--- config.mk ---
export PLATFORM = ihp-sg13g2
export DESIGN_NAME = hazard_controller
export DESIGN_NICKNAME = d
export VERILOG_FILES = /design/src/rtl/hazard_controller.sv
export SDC_FILE = /design/constraint.sdc
export NUM_CORES = 1
export LEC_CHECK = 0
export BUFFER_PORTS_ARGS = -buffer_cell sg13g2_buf_2
export CORE_MARGIN = 35
export CORE_UTILIZATION = 35
export DETAILED_ROUTE_END_ITERATION = 6
export GPL_ROUTABILITY_DRIVEN = 1
export SETUP_SLACK_MARGIN = 0.5
export SLEW_MARGIN = 10
export SYNTH_ARGS = -nofsm -noshare
export SYNTH_HDL_FRONTEND = slang
export SYNTH_SLANG_ARGS = --single-unit
--- constraint.sdc ---
create_clock -name clk -period 1.3 [get_ports clk]
set_input_delay 0.065 -clock clk [delete_from_list [all_inputs] [get_ports clk]]
set_output_delay 0.065 -clock clk [all_outputs]
set_load 0.02 [all_outputs]
--- src/rtl/hazard_controller.sv ---
// hazard_controller
//   Pipeline sequencing controller for the 5-stage MIPS core. It resolves the
//   hazards that forwarding cannot cover:
//     - load-use: a one-cycle bubble into ID/EX;
//     - multi-cycle mult/div: freezes the front end and bubbles EX/M for
//       MD_LATENCY-1 cycles;
//     - taken branch: flushes IF/ID unless a stall holds it this cycle.
//   It also keeps a saturating count of the cycles in which the PC was frozen.
//
// Ports
//   clk, rst_n        rising-edge clock, asynchronous active-low reset
//   ID_EX_memRead     EX instruction is a load
//   ID_EX_rt          destination register of that load
//   ID_EX_mdStart     EX instruction is mult/div
//   IF_ID_rs/rt       source registers of the ID instruction
//   IF_ID_useRt       ID instruction reads rt
//   branchTaken       branch/jump resolved taken in ID
//   pcWrite           PC update enable
//   IF_ID_write       IF/ID load enable
//   ID_EX_hold        ID/EX keeps its contents
//   ID_EX_bubble      ID/EX loads a NOP
//   EX_M_bubble       EX/M loads a NOP
//   IF_ID_flush       IF/ID loads a NOP
//   ctrlState         RUN=00, MD=01, RELEASE=10
//   stallCycles       saturating count of cycles with pcWrite=0
module hazard_controller #(
  parameter int unsigned MD_LATENCY = 4,
  parameter int unsigned CNT_W      = 8
) (
  input  logic        clk,
  input  logic        rst_n,
  input  logic        ID_EX_memRead,
  input  logic [4:0]  ID_EX_rt,
  input  logic        ID_EX_mdStart,
  input  logic [4:0]  IF_ID_rs,
  input  logic [4:0]  IF_ID_rt,
  input  logic        IF_ID_useRt,
  input  logic        branchTaken,
  output logic        pcWrite,
  output logic        IF_ID_write,
  output logic        ID_EX_hold,
  output logic        ID_EX_bubble,
  output logic        EX_M_bubble,
  output logic        IF_ID_flush,
  output logic [1:0]  ctrlState,
  output logic [15:0] stallCycles
);

  localparam logic [1:0] ST_RUN     = 2'b00;
  localparam logic [1:0] ST_MD      = 2'b01;
  localparam logic [1:0] ST_RELEASE = 2'b10;

  // RUN covers cycle 1 and RELEASE covers the last cycle, so the MD state
  // spans MD_LATENCY-2 cycles: counting down from MD_LATENCY-3 to 0.
  localparam logic [CNT_W-1:0] MD_LOAD = CNT_W'(MD_LATENCY - 3);

  logic [1:0]       state, state_nxt;
  logic [CNT_W-1:0] cnt, cnt_nxt;
  logic             load_use;

  // Register 0 is hardwired to zero and can never carry a hazard.
  assign load_use = ID_EX_memRead && (ID_EX_rt != 5'd0) &&
                    ((ID_EX_rt == IF_ID_rs) ||
                     (IF_ID_useRt && (ID_EX_rt == IF_ID_rt)));

  always_comb begin
    pcWrite      = 1'b1;
    IF_ID_write  = 1'b1;
    ID_EX_hold   = 1'b0;
    ID_EX_bubble = 1'b0;
    EX_M_bubble  = 1'b0;
    IF_ID_flush  = 1'b0;
    state_nxt    = state;
    cnt_nxt      = cnt;

    case (state)
      ST_RUN: begin
        if (ID_EX_mdStart) begin
          pcWrite     = 1'b0;
          IF_ID_write = 1'b0;
          ID_EX_hold  = 1'b1;
          EX_M_bubble = 1'b1;
          cnt_nxt     = MD_LOAD;
          state_nxt   = ST_MD;
        end else if (load_use) begin
          pcWrite      = 1'b0;
          IF_ID_write  = 1'b0;
          ID_EX_bubble = 1'b1;
        end
        // A stalled IF/ID keeps the branch; it re-resolves next cycle.
        IF_ID_flush = branchTaken && pcWrite;
      end

      ST_MD: begin
        pcWrite     = 1'b0;
        IF_ID_write = 1'b0;
        ID_EX_hold  = 1'b1;
        EX_M_bubble = 1'b1;
        if (cnt == '0) begin
          state_nxt = ST_RELEASE;
        end else begin
          cnt_nxt = cnt - CNT_W'(1);
        end
      end

      ST_RELEASE: begin
        // mdStart still shows the departing mult/div; ignore it here.
        IF_ID_flush = branchTaken;
        state_nxt   = ST_RUN;
      end

      default: begin
        state_nxt = ST_RUN;
      end
    endcase

    if (!rst_n) begin
      pcWrite      = 1'b1;
      IF_ID_write  = 1'b1;
      ID_EX_hold   = 1'b0;
      ID_EX_bubble = 1'b0;
      EX_M_bubble  = 1'b0;
      IF_ID_flush  = 1'b0;
    end
  end

  always_ff @(posedge clk or negedge rst_n) begin
    if (!rst_n) begin
      state       <= ST_RUN;
      cnt         <= '0;
      stallCycles <= '0;
    end else begin
      state <= state_nxt;
      cnt   <= cnt_nxt;
      if (!pcWrite && (stallCycles != '1)) begin
        stallCycles <= stallCycles + 16'd1;
      end
    end
  end

  assign ctrlState = state;

endmodule

Word-level counts from Yosys, hierarchy flattened
Index checks and enable logic that the tools add are counted.
{"block": "classes", "addsub": 2, "n_mul": 0, "div": 0, "order_cmp": 0, "eq_ne": 8, "shifts": 0, "muxes": 22, "bitwise_logic": 0, "reduce_logical": 13}
{"op": "16-bit by 1-bit adder with 16-bit output, second input constant", "n": 1}
{"op": "8-bit two-way mux", "n": 2}
{"op": "16-bit != test, second input constant", "n": 1}
{"op": "8-bit one-hot mux with 2 select lines", "n": 1}
{"op": "1-bit two-way mux", "n": 12}
{"op": "5-bit == test", "n": 2}
{"op": "8-bit logical NOT", "n": 1}
{"op": "1-bit one-hot mux with 2 select lines", "n": 4}
{"op": "8-bit by 1-bit subtractor with 8-bit output, second input constant", "n": 1}
{"op": "2-bit != test, second input constant", "n": 3}
{"op": "1-bit logical AND", "n": 5}
{"op": "5-bit nonzero test", "n": 1}
{"op": "2-bit two-way mux", "n": 2}
{"op": "2-bit one-hot mux with 2 select lines", "n": 1}
{"op": "3-bit AND reduction", "n": 1}
{"op": "2-bit by 1-bit == test with 1-bit output, second input constant", "n": 1}
{"op": "2-bit == test, second input constant", "n": 1}
{"op": "2-bit logical NOT", "n": 1}
{"op": "2-bit AND reduction", "n": 1}
{"op": "2-bit nonzero test", "n": 1}
{"op": "1-bit logical NOT", "n": 1}
{"op": "1-bit logical OR", "n": 1}
{"block": "word_totals", "regBits": 26, "latch_bits": 0, "ramBits": 0, "rom_bits": 0, "out_inout_bits": 24, "n_memories": 0}

Depth between registers and ports, before layout
Gate-level depths: netlist of run 1.
{"block": "depth", "depth_word": 11, "ltp_mapped": 7}

Least setup slack after synthesis of run 1
No wires, ideal clock.
{"block": "synth_path", "kind": "flip-flop to flip-flop", "start": "register stallCycles[1]", "end": "register stallCycles[8]", "setup_time_ps": 128, "arrival_ps": 1111, "setup_slack_ps": 61, "stages_incl_launch_ff": 8, "n_path_buf": 1, "path_cell_list": "dfrbpq_1 -> nand4_1 -> nor4_1 -> a221oi_1 -> nand2b_2 -> buf_8 -> nor3_1 -> xor2_1"}
{"block": "synth_via", "elab_chain_cells": 2, "elab_cells_between_ends": 3, "classes_between": "add/sub (1); eq/ne (1); reduce/logical (1)"}
{"item": "start, declared", "line": "46", "source": "output logic [15:0] stallCycles"}
{"item": "start signal, assigned", "line": "136", "source": "stallCycles <= stallCycles + 16'd1;"}
{"item": "parallel branches: the longest is 2 deep, another holds 16-bit by 1-bit adder with 16-bit output"}
Several ways; the timed one is not identified.
A chain may end at the register's enable or synchronous reset.

Final worst setup path of run 1
{"block": "layout_path", "start": "register stallCycles[2]", "end": "register stallCycles[12]"}
The elaborated chain is that of the path after synthesis.

==> reports/summary.txt, run 1 <==
DRT iter0 DRCs - 74
Fin. Hold Viols - 0
Final Max Slew Viols - 0
slew margin rel. - 87.88%
Initial Utilization - 37.85%
CP endpoint kind - register
WP data required - 1.37 ns
RR Startpoint - stallCycles[2]
max-fanout violation count - 0
Area contributors post-synth - dfrbpq_1 50%, xor2_1 9.6%, nor2_1 4.0%, xnor2_1 4.0%, nor3_1 3.5%
area delta synth->final - 48.20%
Static Leakage - 210.2 nW
final cell count without fillers - 256
antenna viol nets, final - 0
Nets - 276
drt pass-1 iters - 4
Setup TNS Final - 0 ns
number of port buffers - 44
die area - 24,230 um^2
WL/cell - 26.79 um
layout cell share with drive strength beyond 1 - 42.19%
Cells after DPL - 205
via/cell ratio - 5.516
total power - 2.114 mW
clock-pin transition on the worst setup and hold timing paths - 0.05 ns
antenna violations before repair - 0
H-Tree Depth - 2
crit share post-route - 93.38%
Reg2Reg Setup Slack - 0.09 ns
#FFs+latches synth - 26
Max VDD drop - 0.008207 V
core area - 6782 um^2
Rows - 21
Min Clock Period, post-route - 1.214 ns
Yosys warning total - 1
arrival time at the worst endpoint - 1.29 ns
cell taking the most area after synthesis - dfrbpq_1
chip height - 155.6 um
Sink Count - 26
Max-cap violations - 0
Final WS setup - 0.08611 ns
Num CTS Buffers - 5
CTS Buffer Depth - 2
Clock Skews - 0.005045 ns
Synth Area per Inst - 17.00 um^2
cts hold-fix bufs - 0
run status - finished, final reports clean
Via Count - 1,412
I/O Pins - 45
R2R cell count - 7
DRC violations left - 0
Die Wd - 155.6 um
worst setup path class - register to register
clk root buf - buf_4
# Taps - 0
Post-Syn Instances - 151
largest net degree at the start of global routing - 9
DP HPWL - 4743 um
count of final setup violators - 0
fmax - 0.8238 GHz
PwrDens - 555.7 nW/um^2
worst slack, placed - 0.06269 ns
Antenna Cells - 0
Hold Crit Class - input port to async pin
Worst Path Max Fanout - 6
Tot GR Track Use - 3.723%
grt total ovfl - 0
Net Count, Synth - 172
RSZ-0062 raised after global routing - yes
Post-Syn Area - 2567 um^2
distinct cell type count of the synthesized netlist - 29
first-pass GRT wire length - 9885 um
share of the synthesized area in the top cell type - 49.61%
register area share after synthesis - 49.61%
later-pin clock latency in the skew report - 0.20 ns
number of global-route vias before repair - 1,464
CTS tree - built
Synth Flop Type - dfrbpq_1
DRT Wirelength - 6858 um
worst reg2reg path endpoint - stallCycles[12]
Worst-Margin Slew - 0.3040 ns
RD Place Congestion - 0.5059
crit start category - register
## cell usage after synthesis, types with 3 or more instances
master	n
dfrbpq_1	26
xor2_1	17
nor2_1	14
nand2_1	12
inv_1	10
nor3_1	10
o21ai_1	9
nand3_1	8
xnor2_1	7
nand4_1	4
a21oi_1	3
and2_1	3
buf_1	3
## layer usage
layer / GRT usage [%] / vias up / wire [um]
Metal5: 0 / - / 0
Metal4: 0.2377 / 0 / 294
Metal3: 5.628 / 40 / 2625
Metal2: 9.455 / 624 / 3938
Metal1: - / 748 / -
## worst max-delay path, cell delays in order (launching register included)
cell      delay [ns]
dfrbpq_2        0.19
nand4_1         0.19
nor4_2          0.20
a221oi_1        0.16
nand2b_2        0.11
buf_1           0.11
nor3_2          0.04
xor2_1          0.09
## registers in the layout, summed over array words and instances (netlist names)
signal and flops:
stallCycles 16, cnt 8, ctrlState 2
## stage by stage
step | hold WS (ns) | utilization [%] | cell area [um^2]
after floorplan | 0.1620 | - | 2642
after global placement | 0.2686 | 45.91 | 3114
after detailed placement | 0.2714 | 45.91 | 3114
after CTS | 0.1098 | 54.01 | 3663
after global routing | 0.1049 | 56.10 | 3805
final | 0.1083 | 56.10 | 3805
## how the worst max path moves through the flow
stage               startpoint               to  cells after the start
3_5_place_dp    stallCycles[6]   stallCycles[3]                      7
6_report        stallCycles[2]  stallCycles[12]                      7
3_3_place_gp    stallCycles[6]   stallCycles[4]                      7
2_1_floorplan   stallCycles[3]  stallCycles[13]                      6
4_1_cts         stallCycles[3]   stallCycles[3]                      7
5_1_grt        stallCycles[11]   stallCycles[3]                      7
## kinds of logic after synthesis
group                     synth area share [%]
xor gates and xnor gates                 13.57
DFF                                      49.61
and+or+nand+nor                          25.73
AOI/OAI and AO/OA                        7.206
buffers and inverters                    3.887
## what timing repair did
action	in CTS	in global routing
setup buffers	32	11
setup endpoints to repair	32	32
gates resized for setup	29	13
pin swaps	31	17
## area by class of cell
class	count	area [um^2]
flip-flops and latches	26	1295
fillers	386	2977
clock buffers	6	79.83
inverters	10	56.25
clock inverters	2	10.89
multi-input cells	111	1334
repair buffers	101	1029
## power by group
part | total (mW) | switching, mW | internal [mW]
clock | 0.326 | 0.170 | 0.155
combinational | 0.511 | 0.275 | 0.236
sequential | 1.28 | 0.0402 | 1.24
total | 2.11 | 0.485 | 1.63
## cell usage in the layout, fill, tap and decap left out, types with 2 or more instances in the layout
cell | Yosys | routed
buf_2 | 0 | 49
buf_1 | 3 | 43
xor2_1 | 17 | 17
dfrbpq_1 | 26 | 14
dfrbpq_2 | 0 | 12
inv_1 | 10 | 11
nor2_2 | 0 | 10
nor3_2 | 1 | 10
o21ai_1 | 9 | 9
nand2_1 | 12 | 9
nand3_1 | 8 | 8
buf_8 | 1 | 8
xnor2_1 | 7 | 7
buf_4 | 0 | 5
nor2_1 | 14 | 4
nor4_2 | 2 | 4
nand4_1 | 4 | 4
nand2_2 | 0 | 3
a21oi_1 | 3 | 3
nor2b_1 | 2 | 2
or4_1 | 2 | 2
and2_1 | 3 | 2
a22oi_1 | 2 | 2
a221oi_1 | 2 | 2
or2_1 | 2 | 2
buf_16 | 0 | 2
Note: power is estimated with default switching activity, not from simulation.
==> inputs of run 2 (changes only) <==
--- a/config.mk
+++ b/config.mk
@@ -7,9 +7,10 @@
 export LEC_CHECK = 0
 export BUFFER_PORTS_ARGS = -buffer_cell sg13g2_buf_2
 export CORE_MARGIN = 35
-export CORE_UTILIZATION = 35
+export CORE_UTILIZATION = 52
 export DETAILED_ROUTE_END_ITERATION = 6
 export GPL_ROUTABILITY_DRIVEN = 1
+export PLACE_DENSITY = 0.8
 export SETUP_SLACK_MARGIN = 0.5
 export SLEW_MARGIN = 10
 export SYNTH_ARGS = -nofsm -noshare
==> run 2 against run 1 <==
The run now ends with setup timing unresolved. Core utilization up 31 points. Power increased by 3.7%. Cell count decreased by 0.39%. Via count increased by 15%. Wire length rose by 30%. Non-clock buffer count shrank 1. Sequential cell count is the same. Sequential power hardly changed. Critical path type unchanged. Largest power group unchanged. Highest routed layer unchanged.
==> reports/summary.txt, run 2 (same netlist as run 1, synthesis figures left out) <==
run status - finished with violations
failing checks - setup timing
antenna viol nets, final - 0 (unchanged)
R2R cell count - 7 (unchanged)
most common cell after layout, fill and taps aside - buf_2
Initial Utilization - 57.01% (+19 points)
total power - 2.193 mW (+3.7%)
max reg flops - 16 (unchanged)
chip height - 140.3 um (-9.9%)
PwrDens - 558.8 nW/um^2 (+0.55%)
crit start category - register
Metal3 wire length - 3101 um (+18%)
layout cell share with drive strength beyond 1 - 45.88% (+3.7 points)
slew margin rel. - 89.35% (+1.5 points)
Max-cap violations - 0 (unchanged)
grt total ovfl - 0 (unchanged)
CP endpoint kind - register
WL/cell - 34.91 um (+30%)
area delta synth->final - 52.86%
arrival time at the worst endpoint - 1.42 ns (+0.13 ns)
Reg2Reg Setup Slack - -0.06 ns (-0.15 ns)
DRT iter0 DRCs - 214 (+190%)
Num CTS Buffers - 5 (unchanged)
WP data required - 1.36 ns (about the same)
Tot GR Track Use - 5.131% (+1.4 points)
Metal2 Routed Length - 4950 um (+26%)
Static Leakage - 77.93 nW (-63%)
antenna violations before repair - 0 (unchanged)
core area - 4503 um^2 (-34%)
most frequent cells in the layout - 48 x buf_2, 39 x buf_1, 17 x xor2_1
Worst-Margin Slew - 0.2670 ns (-0.03702 ns)
number of port buffers - 44 (unchanged)
WL Metal4 - 850 um (+190%)
Sink Count - 26 (unchanged)
clk root buf - buf_4
slowest stage delay, CP - 0.25 ns (+0.05 ns)
Via Count - 1,617 (+15%)
CTS Buffer Depth - 2 (unchanged)
crit share post-route - 104.8% (+11 points)
Levels on crit path - 7 (unchanged)
fmax - 0.7343 GHz (-11%)
Fin. Hold Viols - 0 (unchanged)
RD Place Congestion - 0.4835 (-4.4%)
dpl cell area - 3092 um^2 (-0.70%)
Nets - 275 (-0.36%)
Hold Crit Class - input port to async pin
critical path's top delay family - simple AND/OR/NAND/NOR gates
RSZ-0062 raised after global routing - yes
Setup TNS Final - -0.4307 ns (-0.4307 ns)
H-Tree Depth - 2 (unchanged)
number of global-route vias before repair - 1,476 (+0.82%)
most flop-heavy register - stallCycles
CTS tree - built
max-fanout violation count - 0 (unchanged)
slowest CP cell - nand4_1
DRC violations left - 0 (unchanged)
worst setup path class - register to register
Min Clock Period, post-route - 1.362 ns (+0.1480 ns)
Die Wd - 140.3 um (-9.9%)
Final WS setup - -0.06187 ns (-0.1480 ns)
Critical path buffers and inverters - 1 (unchanged)
Clock Skews - 0.01205 ns (+0.007005 ns)
CP cell instances - nand4_1 > nor4_2 > a221oi_1 > nand2b_2 > buf_1 > nor3_2 > xor2_1
DRT Wirelength - 8902 um (+30%)
later-pin clock latency in the skew report - 0.20 ns (about the same)
Worst Path Max Fanout - 5 (-1)
largest net degree at the start of global routing - 9 (unchanged)
die area - 19,670 um^2 (-19%)
# Taps - 0 (unchanged)
DP HPWL - 5211 um (+9.9%)
Max VDD drop - 0.009559 V (+16%)
via/cell ratio - 6.341 (+15%)
Antenna Cells - 0 (unchanged)
Final Max Slew Viols - 0 (unchanged)
first-pass GRT wire length - 11,050 um (+12%)
clock-pin transition on the worst setup and hold timing paths - 0.05 ns (about the same)
drt pass-1 iters - 4 (unchanged)
I/O Pins - 45 (unchanged)
Rows - 17 (-19%)
Final Instance Area - 3925 um^2 (+3.1%)
count of final setup violators - 14 (+14)
[run 2: power breakdown]
group          total (mW)  switching [mW]  internal (mW)
sequential           1.29          0.0520           1.24
clock               0.347           0.191          0.156
combinational       0.558           0.315          0.243
[run 2: area by class of cell]
type,instances,area [um^2]
Fill cell,128,578.8
Timing Repair Buffer,100,1129
Multi-Input combinational cell,111,1346
Inverter,10,59.88
Sequential cell,26,1299
Clock inverter,2,10.89
Clock buffer,6,79.83
[run 2: worst reg2reg max path, stage by stage, from the launching register on]
cell and delay, ns:
dfrbpq_2 0.22, nand4_1 0.25, nor4_2 0.20, a221oi_1 0.19, nand2b_2 0.11, buf_1 0.10
nor3_2 0.04, xor2_1 0.11
[run 2: final timing paths]
kind / start / endpoint
max: stallCycles[8] / stallCycles[12]
min: rst_n / stallCycles[3]
max reg2reg: stallCycles[8] / stallCycles[12]
min reg2reg: cnt[7] / ctrlState[1]
max in group asynchronous: rst_n / stallCycles[10]
min in group clk: ID_EX_mdStart / cnt[3]
[run 2: metrics by stage]
| step | hold WS, ns | instances | utilization, % | setup WS, ns |
|---|---|---|---|---|
| floorplan | 0.1620 | 151 | - | 0.1267 |
| global placement | 0.2660 | 202 | 68.65 | 0.1006 |
| detailed placement | 0.2726 | 202 | 68.65 | 0.02263 |
| CTS | 0.08453 | 240 | 79.41 | 0.1453 |
| global route | 0.08950 | 255 | 87.15 | -0.1347 |
| finish | 0.08485 | 255 | 87.15 | -0.06187 |
[run 2: metal layers]
layer,global-route usage [%],vias up,share of wire [%]
Metal3,6.577,97,35
Metal4,0.8322,0,9.5
Metal2,13.99,775,56
Metal5,0,-,0
Metal1,-,745,-
[run 2: what timing repair did]
item | 4_1_cts | 5_1_grt
resized for setup | 24 | 32
hold buffers | 0 | 0
setup buffers | 30 | 15
endpoints found under the setup margin | 32 | 32
endpoints found under the hold margin | 0 | 0
pin swaps | 26 | 27
==> inputs of run 3 (changes only) <==
--- a/config.mk
+++ b/config.mk
@@ -6,11 +6,13 @@
 export NUM_CORES = 1
 export LEC_CHECK = 0
 export BUFFER_PORTS_ARGS = -buffer_cell sg13g2_buf_2
-export CORE_MARGIN = 35
+export CORE_MARGIN = 20
 export CORE_UTILIZATION = 52
+export CTS_CLUSTER_DIAMETER = 150
 export DETAILED_ROUTE_END_ITERATION = 6
 export GPL_ROUTABILITY_DRIVEN = 1
 export PLACE_DENSITY = 0.8
+export REMOVE_ABC_BUFFERS = 1
 export SETUP_SLACK_MARGIN = 0.5
 export SLEW_MARGIN = 10
 export SYNTH_ARGS = -nofsm -noshare
==> run 3 against run 2 <==
The flow still finishes with violations (setup timing). Design area fell by 1.4%. Largest power group unchanged. Die area fell by 38%. Wire length fell by 7.8%.
==> reports/summary.txt, run 3 (same netlist as run 1, synthesis figures left out) <==
Multi-input gate area - 1328 um^2 (-1.3%)
# Taps - 0 (unchanged)
Num CTS Buffers - 5 (unchanged)
later-pin clock latency in the skew report - 0.20 ns (about the same)
Static Leakage - 80.58 nW (+3.4%)
critical path's top delay family - buffers and inverters
worst setup path class - register to register
Reg2Reg Setup Slack - -0.04 ns (+0.03 ns)
I/O Pins - 45 (unchanged)
CP cell instances - nand4_1 > buf_2 > buf_1 > buf_1 > buf_1 > buf_1 > buf_1 > buf_1 > nor3_2 > xor2_1
Final WS setup - -0.03577 ns (+0.02611 ns)
Metal3 wire length - 2749 um (-11%)
max reg flops - 16 (unchanged)
slowest CP cell - dfrbpq_2
Tot GR Track Use - 7.397% (+2.3 points)
Metal2 Routed Length - 4537 um (-8.3%)
Antenna Cells - 0 (unchanged)
antenna violations before repair - 0 (unchanged)
Initial Utilization - 57.01% (unchanged)
number of global-route vias before repair - 1,447 (-2.0%)
run status - finished with violations
CP endpoint kind - register
via/cell ratio - 6.412 (+1.1%)
most frequent cells in the layout - 46 x buf_1, 43 x buf_2, 17 x xor2_1
WL Metal4 - 902 um (+6.1%)
DRT Wirelength - 8204 um (-7.8%)
die area - 12,160 um^2 (-38%)
failing checks - setup timing
first-pass GRT wire length - 9885 um (-11%)
crit share post-route - 102.8% (-2.0 points)
fill count - 125 (-2.3%)
Final Max Slew Viols - 0 (unchanged)
core area - 4503 um^2 (unchanged)
Sink Count - 26 (unchanged)
most flop-heavy register - stallCycles
worst slack, placed - 0.03538 ns (+0.01275 ns)
chip height - 110.3 um (-21%)
Fin. Hold Viols - 0 (unchanged)
Hold Crit Class - input port to async pin
Via Count - 1,648 (+1.9%)
arrival time at the worst endpoint - 1.41 ns (about the same)
area delta synth->final - 50.67%
number of port buffers - 44 (unchanged)
WL/cell - 31.92 um (-8.6%)
DP HPWL - 4210 um (-19%)
PwrDens - 571.9 nW/um^2 (+2.4%)
Clock Skews - 0.005142 ns (-0.006908 ns)
Worst-Margin Slew - 0.3141 ns (+0.04710 ns)
grt total ovfl - 0 (unchanged)
cell mode on critical path - buf_1
DRC violations left - 0 (unchanged)
Die Wd - 110.3 um (-21%)
Worst Path Max Fanout - 2 (-3)
Max VDD drop - 0.004472 V (-53%)
H-Tree Depth - 2 (unchanged)
Critical path buffers and inverters - 7 (+6)
WHS - 0.07504 ns (-0.009809 ns)
clock-pin transition on the worst setup and hold timing paths - 0.05 ns (about the same)
Min Clock Period, post-route - 1.336 ns (-0.02611 ns)
Nets - 278 (+1.1%)
CTS tree - built
slowest stage delay, CP - 0.20 ns (-0.05 ns)
register area - 1303 um^2 (+0.28%)
RSZ-0062 raised after global routing - yes
antenna viol nets, final - 0 (unchanged)
DRT iter0 DRCs - 210 (-1.9%)
clk root buf - buf_4
drt pass-1 iters - 4 (unchanged)
max-fanout violation count - 0 (unchanged)
most common cell after layout, fill and taps aside - buf_1
Rows - 17 (unchanged)
CTS Buffer Depth - 2 (unchanged)
layout cell share with drive strength beyond 1 - 42.02% (-3.9 points)
Max-cap violations - 0 (unchanged)
count of final setup violators - 1 (-13)
largest net degree at the start of global routing - 9 (unchanged)
fmax - 0.7486 GHz (+2.0%)
slew margin rel. - 87.47% (-1.9 points)
WP data required - 1.37 ns (about the same)
RD Place Congestion - 0.4713 (-2.5%)
crit start category - register
==> run 3: report_power, final <==
group / switching [mW] / internal, mW
sequential: 0.0465 / 1.23
clock: 0.194 / 0.147
combinational: 0.322 / 0.268
total: 0.562 / 1.65
==> run 3: what timing repair did <==
item,CTS,global route
setup buffers,24,21
hold buffers,0,0
pin swaps,25,39
gates resized for setup,38,33
setup endpoints to repair,32,33
endpoints found under the hold margin,0,0
==> run 3: stage by stage <==
step	power [mW]	utilization (%)	area, um^2	setup TNS, ns	std cells
final	2.212	85.90	3868	-0.03577	257
after global routing	2.280	85.90	3868	-0.2425	257
after CTS	2.064	77.56	3493	0	236
after detailed placement	1.680	67.12	3023	0	205
after global placement	1.674	67.12	3023	0	205
after floorplan	1.488	-	2522	0	147
==> run 3: final timing paths <==
check / from / end / cells past startpoint
worst min register to register: stallCycles[7] / stallCycles[7] / 1
max in group asynchronous: rst_n / cnt[2] / 3
worst max register to register: stallCycles[4] / stallCycles[8] / 10
worst max-delay path: stallCycles[4] / stallCycles[8] / 10
min in group clk: ID_EX_mdStart / ctrlState[0] / 3
worst min-delay path: rst_n / stallCycles[2] / 1
==> run 3: area by class of cell <==
type,instances,share of cell area [%]
multi-input combinational,111,34.33
clock buffer,5,1.876
inverter,10,1.454
timing repair buffer,103,28.38
clock inverter,2,0.2814
sequential,26,33.68
==> run 3: layer usage <==
layer	share of wire, %	up-vias	track usage [%]
Metal5	0.18	-	0
Metal4	11	4	0.1964
Metal3	34	98	9.179
Metal2	55	792	21.96
Metal1	-	754	-
